===== config.mk =====
export PLATFORM = ihp-sg13g2
export DESIGN_NAME = mmio_uart_tx
export DESIGN_NICKNAME = d
export VERILOG_FILES = /design/src/rtl/mmio_uart_tx.sv
export SDC_FILE = /design/constraint.sdc
export NUM_CORES = 1
export LEC_CHECK = 0
export BUFFER_PORTS_ARGS = -buffer_cell sg13g2_buf_4
export CAP_MARGIN = 30
export CORE_UTILIZATION = 35
export DETAILED_ROUTE_END_ITERATION = 16
export SYNTH_ARGS = -nofsm -noshare
export SYNTH_HDL_FRONTEND = slang
export SYNTH_SLANG_ARGS = --single-unit

===== constraint.sdc =====
create_clock -name clk -period 1.95 [get_ports clk]
set_clock_uncertainty 0.15 [all_clocks]
set_input_delay 0.0975 -clock clk [delete_from_list [all_inputs] [get_ports clk]]
set_output_delay 0.0975 -clock clk [all_outputs]
set_load 0.01 [all_outputs]

===== src/rtl/mmio_uart_tx.sv =====
// Memory-mapped 8N1 UART transmitter: TXDATA/STATUS/BAUDDIV window, byte FIFO, serial shifter.
// ReadData and Hit are combinational so a single-cycle LDR sees the value in the same cycle.
module mmio_uart_tx #(
    parameter logic [31:0] BASE_ADDR   = 32'h0000_0100,
    parameter int          DEPTH       = 4,
    parameter logic [15:0] DEFAULT_DIV = 16'd16
) (
    input  logic        clk,
    input  logic        reset,
    input  logic        MemWrite,
    input  logic [31:0] ALUResult,
    input  logic [31:0] WriteData,
    output logic [31:0] ReadData,
    output logic        Hit,
    output logic        txd
);
    localparam int AW = $clog2(DEPTH);
    localparam int CW = AW + 1;
    localparam logic [CW-1:0] FULL_CNT = CW'(DEPTH);
    localparam logic [29:0] W_TX = BASE_ADDR[31:2];
    localparam logic [29:0] W_ST = W_TX + 30'd1;
    localparam logic [29:0] W_BD = W_TX + 30'd2;

    typedef enum logic [1:0] {S_IDLE, S_START, S_DATA, S_STOP} state_t;

    state_t        state_q, state_d;
    logic [7:0]    mem_q [DEPTH];
    logic [7:0]    mem_d [DEPTH];
    logic [AW-1:0] rd_ptr_q, rd_ptr_d, wr_ptr_q, wr_ptr_d;
    logic [CW-1:0] count_q, count_d;
    logic [7:0]    shift_q, shift_d;
    logic [2:0]    idx_q, idx_d;
    logic [15:0]   baud_q, baud_d;
    logic [15:0]   div_act_q, div_act_d;
    logic [15:0]   bauddiv_q, bauddiv_d;
    logic          ovf_q, ovf_d;
    logic          txd_q, txd_d;

    logic sel_tx, sel_st, sel_bd;
    logic empty, full, busy, tick, push_ok, pop;
    logic [4:0] count_ext;
    logic unused_bits;

    assign unused_bits = ^{ALUResult[1:0], WriteData[31:16], count_ext[4]};
    assign txd = txd_q;

    always_comb begin
        sel_tx    = (ALUResult[31:2] == W_TX);
        sel_st    = (ALUResult[31:2] == W_ST);
        sel_bd    = (ALUResult[31:2] == W_BD);
        Hit       = sel_tx | sel_st | sel_bd;
        empty     = (count_q == '0);
        full      = (count_q == FULL_CNT);
        busy      = (state_q != S_IDLE);
        count_ext = 5'(count_q);
        ReadData  = '0;
        if (sel_st) ReadData = {24'b0, count_ext[3:0], ovf_q, empty, full, busy};
        if (sel_bd) ReadData = {16'b0, bauddiv_q};
    end

    // Push handshake: valid = TXDATA store, ready = !full sampled before the edge;
    // valid without ready drops the byte and raises the sticky ovf flag.
    always_comb begin
        state_d   = state_q;
        mem_d     = mem_q;
        rd_ptr_d  = rd_ptr_q;
        wr_ptr_d  = wr_ptr_q;
        count_d   = count_q;
        shift_d   = shift_q;
        idx_d     = idx_q;
        baud_d    = baud_q;
        div_act_d = div_act_q;
        bauddiv_d = bauddiv_q;
        ovf_d     = ovf_q;
        txd_d     = txd_q;
        pop       = 1'b0;
        tick      = (baud_q == div_act_q - 16'd1);
        push_ok   = MemWrite && sel_tx && !full;

        if (MemWrite && sel_tx && full) ovf_d = 1'b1;
        if (MemWrite && sel_st && WriteData[3]) ovf_d = 1'b0;
        if (MemWrite && sel_bd) bauddiv_d = (WriteData[15:0] == 16'd0) ? 16'd1 : WriteData[15:0];

        case (state_q)
            S_IDLE: begin
                txd_d = 1'b1;
                if (!empty) pop = 1'b1;
            end
            S_START: begin
                if (tick) begin
                    state_d = S_DATA;
                    idx_d   = 3'd0;
                    baud_d  = 16'd0;
                    txd_d   = shift_q[0];
                end else begin
                    baud_d = baud_q + 16'd1;
                end
            end
            S_DATA: begin
                if (tick) begin
                    baud_d = 16'd0;
                    if (idx_q == 3'd7) begin
                        state_d = S_STOP;
                        txd_d   = 1'b1;
                    end else begin
                        idx_d = idx_q + 3'd1;
                        txd_d = shift_q[idx_q + 3'd1];
                    end
                end else begin
                    baud_d = baud_q + 16'd1;
                end
            end
            default: begin
                if (tick) begin
                    baud_d = 16'd0;
                    if (!empty) pop = 1'b1;
                    else begin
                        state_d = S_IDLE;
                        txd_d   = 1'b1;
                    end
                end else begin
                    baud_d = baud_q + 16'd1;
                end
            end
        endcase

        // A new frame latches the divisor so mid-frame BAUDDIV writes wait for the next frame.
        if (pop) begin
            shift_d   = mem_q[rd_ptr_q];
            div_act_d = bauddiv_q;
            baud_d    = 16'd0;
            idx_d     = 3'd0;
            state_d   = S_START;
            txd_d     = 1'b0;
            rd_ptr_d  = rd_ptr_q + AW'(1);
        end
        if (push_ok) begin
            mem_d[wr_ptr_q] = WriteData[7:0];
            wr_ptr_d        = wr_ptr_q + AW'(1);
        end
        case ({push_ok, pop})
            2'b10:   count_d = count_q + CW'(1);
            2'b01:   count_d = count_q - CW'(1);
            default: count_d = count_q;
        endcase
    end

    always_ff @(posedge clk) begin
        if (reset) begin
            state_q   <= S_IDLE;
            rd_ptr_q  <= '0;
            wr_ptr_q  <= '0;
            count_q   <= '0;
            shift_q   <= '0;
            idx_q     <= '0;
            baud_q    <= '0;
            div_act_q <= '0;
            bauddiv_q <= DEFAULT_DIV;
            ovf_q     <= 1'b0;
            txd_q     <= 1'b1;
        end else begin
            state_q   <= state_d;
            rd_ptr_q  <= rd_ptr_d;
            wr_ptr_q  <= wr_ptr_d;
            count_q   <= count_d;
            shift_q   <= shift_d;
            idx_q     <= idx_d;
            baud_q    <= baud_d;
            div_act_q <= div_act_d;
            bauddiv_q <= bauddiv_d;
            ovf_q     <= ovf_d;
            txd_q     <= txd_d;
        end
    end

    always_ff @(posedge clk) begin
        mem_q <= mem_d;
    end
endmodule


==> impl_metrics.toml <==
[status]
status = "finished, violations left"
violations = "max-fanout violations"

[synthesis]
synth_common_cells = "dfrbpq_1, a21oi_1, buf_1"
synthTopCellsByArea = "dfrbpq_1, mux2_1, a21oi_1, o21ai_1, nand3_1"
synth_cell_types = 37
yosys_warnings = 1
netlist_area_mm2 = 0.0109
ys.flop_type = "dfrbpq_1"
syn_area_per_cell_um2 = 16.8
synth_most_common_cell = "dfrbpq_1"
synth-seq-area-share_pct = 46.0
synthCells = 645
synth_top_area_cell = "dfrbpq_1"
netlist.area_leader.share_pct = 46.0
ys_seq_elements = 102

[clocking]
htree_levels = 4
cts.sinks = 102
clock_path_buffers = 2
insertion_delay_ns = 0.30
cts_tree = "built"
cts_buffers = 17
path_clk_slew_ns = 0.03
cts-root-buf = "buf_8"

[placed_design]
gp_congestion = 0.535
place_ws_ns = 0.00458
port_buffers = 66
dp_hpwl_mm = 16.4

[final_layout]
drive_gt1_share_pct = 17.0
final_nets = 954
syn_to_final_growth_pct = 30.1
multiInputGateArea_mm2 = 0.00507
area.sequential_mm2 = 0.00500
antenna_cells = 0
num-fill-cells = 1833

[run]
drv_cap = 0

[global_routing]
grt_pass1_vias = 5149
grt_remaining_overflow = 0
track_usage_pct = 6.51
grt_start_max_net_pins = 17
grt_pass1_wl_mm = 33.6
antenna_found_initial = 0

[hold_path]
min_to = "ovf_q$_SDFFE_PP0P_"
hold_path_depth = 5
hold_path_class = "in -> reg"
hp-start = "ALUResult[14]"

[setup_path]
worstSetupPathType = "reg -> reg"
worstReg2RegEnd = "idx_q[2]$_SDFFE_PP0P_"
r2r_cells = 12
r2r_start = "div_act_q[0]$_SDFFE_PP0P_"
cp_max_fo = 4
cpPeakStageDelay_ns = 0.21
rrSetupSlack_ns = 0.04
crit_top_cell = "buf_8"
critical_path_required_ns = 1.98
slowest_stage = "or4_1"
timing.critical_path.arrival_ns = 1.94
path_cells = "buf_8 > buf_8 > or3_1 > mux2_1 > mux2_1 > or4_1 > a221oi_1 > buf_2 > buf_8 > nand3_1 > o21ai_1 > a21oi_1"
critPathLaunchType = "flop"
setup.worst_path.end_class = "flop"

[routing]
routedWlPerCell_um = 24.0
wirelength_metal2_mm = 12.2
totalWireLength_mm = 21.4
dr_total_vias = 4990
drc = 0
firstDrtPassIters = 4
metal3_length_mm = 8.83
vias_per_cell = 5.58
wl_metal4_um = 455
drt_iter0_drc = 288
drtAntennaViolNets = 0

[sta]
holdWs_ns = 0.0246
finalHoldViolCount = 0
rsz0062_at_grt = "yes"
setup_ws_ns = 0.0363
finalMaxSlewViolations = 0
period_needed_ns = 1.91
finalCritPeriodShare_pct = 98.1
worst_pin_slew_ns = 0.326
finalSetupViolCount = 0
relSlewSlack_pct = 87.0
max_freq_mhz = 523
drv_fanout = 1

[pwr]
p_leak_nw = 1100
ir_worst_vdd_uv = 5740
powerDensity_mw_per_mm2 = 415

[die]
die_h_um = 211
core_mm2 = 0.0305
nWellTaps = 0
chipWidth_um = 211
initial_core_util_pct = 35.6
rows = 46
io_pins = 101
die_area_mm2 = 0.0446
## worst max-delay path: cells and delay by family, from the launching register on
family,cells,cell delay [ns]
AO/OA/AOI/OAI,3,0.31
AND/OR/NAND/NOR,3,0.50
multiplexers,2,0.26
buffers and inverters,4,0.37
flip-flops,1,0.20
## power breakdown
| group | switching (W) | total, W | internal (W) |
|---|---|---|---|
| combinational | 0.000514 | 0.00102 | 0.000511 |
| clock | 0.000630 | 0.00187 | 0.00124 |
| sequential | 0.0000464 | 0.00296 | 0.00292 |
## cell type report
type                       instances  share of cell area, %
multi-input combinational        448                   35.9
inverter                          17                  0.655
sequential                       102                   35.4
timing repair buffer             183                   16.3
clock inverter                    10                  0.385
tie                              118                   6.06
clock buffer                      17                   5.30
## stage by stage
stage	instance area (um2)	power (W)	TNS, ns	util, %	std cells
CTS	13700	0.00580	0	44.9	871
global route	14100	0.00607	-1.08	46.3	895
floorplan	11700	0.00367	0	-	761
detailed placement	12500	0.00387	0	40.8	817
finish	14100	0.00586	0	46.3	895
global placement	12500	0.00386	0	40.8	817
## metal layers
metal,vias to the layer above,part of all wire [%],global-route usage (%)
Metal1,2706,-,-
Metal2,2208,57,16.6
Metal3,76,41,10.1
Metal4,0,2.1,0
Metal5,-,0,0
## registers in the layout (all words and copies together) (netlist names)
name / cells
mem_q: 32
baud_q: 16
bauddiv_q: 16
div_act_q: 16
shift_q: 8
count_q: 3
idx_q: 3
rd_ptr_q: 2
state_q: 2
wr_ptr_q: 2
ovf_q: 1
txd: 1
## worst max-delay path by stage
stage | start | to | slack [ns] | cells after the start
global placement | div_act_q[0]$_SDFFE_PP0P_ | rd_ptr_q[1]$_SDFFE_PP0P_ | 0.01 | 10
floorplan | div_act_q[0]$_SDFFE_PP0P_ | baud_q[14]$_SDFFE_PP0N_ | 0.15 | 14
CTS | div_act_q[0]$_SDFFE_PP0P_ | count_q[2]$_SDFFE_PP0P_ | 0.001 | 10
global route | div_act_q[0]$_SDFFE_PP0P_ | idx_q[2]$_SDFFE_PP0P_ | -0.08 | 12
detailed placement | div_act_q[0]$_SDFFE_PP0P_ | rd_ptr_q[1]$_SDFFE_PP0P_ | 0.005 | 9
finish | div_act_q[0]$_SDFFE_PP0P_ | idx_q[2]$_SDFFE_PP0P_ | 0.04 | 12
## cells in the final DEF (no fill, tap or decap), types with 3 or more instances in the layout
cell / count
o21ai_1: 44
buf_2: 21
tielo: 16
a22oi_1: 8
nand3b_1: 8
nor3_2: 3
mux4_1: 8
buf_16: 17
nor4_2: 7
a221oi_1: 8
nor2_1: 32
nor2b_1: 12
xnor2_1: 16
mux2_1: 40
nand2b_1: 5
nor3_1: 10
nand4_1: 6
and4_1: 6
nor4_1: 13
xor2_1: 13
buf_1: 57
tiehi: 102
nand2_1: 45
dfrbpq_2: 3
buf_8: 12
a21oi_1: 56
and3_1: 5
or3_1: 4
and2_1: 23
inv_1: 27
or2_1: 7
buf_4: 70
dfrbpq_1: 99
dlygate4sd3_1: 23
a21oi_2: 4
or4_1: 6
nor2_2: 11
nand3_1: 43
## logic make-up after synthesis
| group | share of synthesized area [%] |
|---|---|
| xor gates and xnor gates | 3.88 |
| DFF | 46.0 |
| and+or+nand+nor | 21.9 |
| muxes | 9.49 |
| AOI/OAI and AO/OA | 10.9 |
| other | 0.134 |
| buffers and inverters | 7.70 |
## what timing repair did
item,4_1_cts,5_1_grt
endpoints found under the setup margin,17,51
gates resized for setup,2,41
hold endpoints to repair,55,0
pin swaps,3,34
hold buffers,23,0
setup buffers,4,25
gates cloned,0,0
No activity file was read; power rests on OpenSTA's default activity.
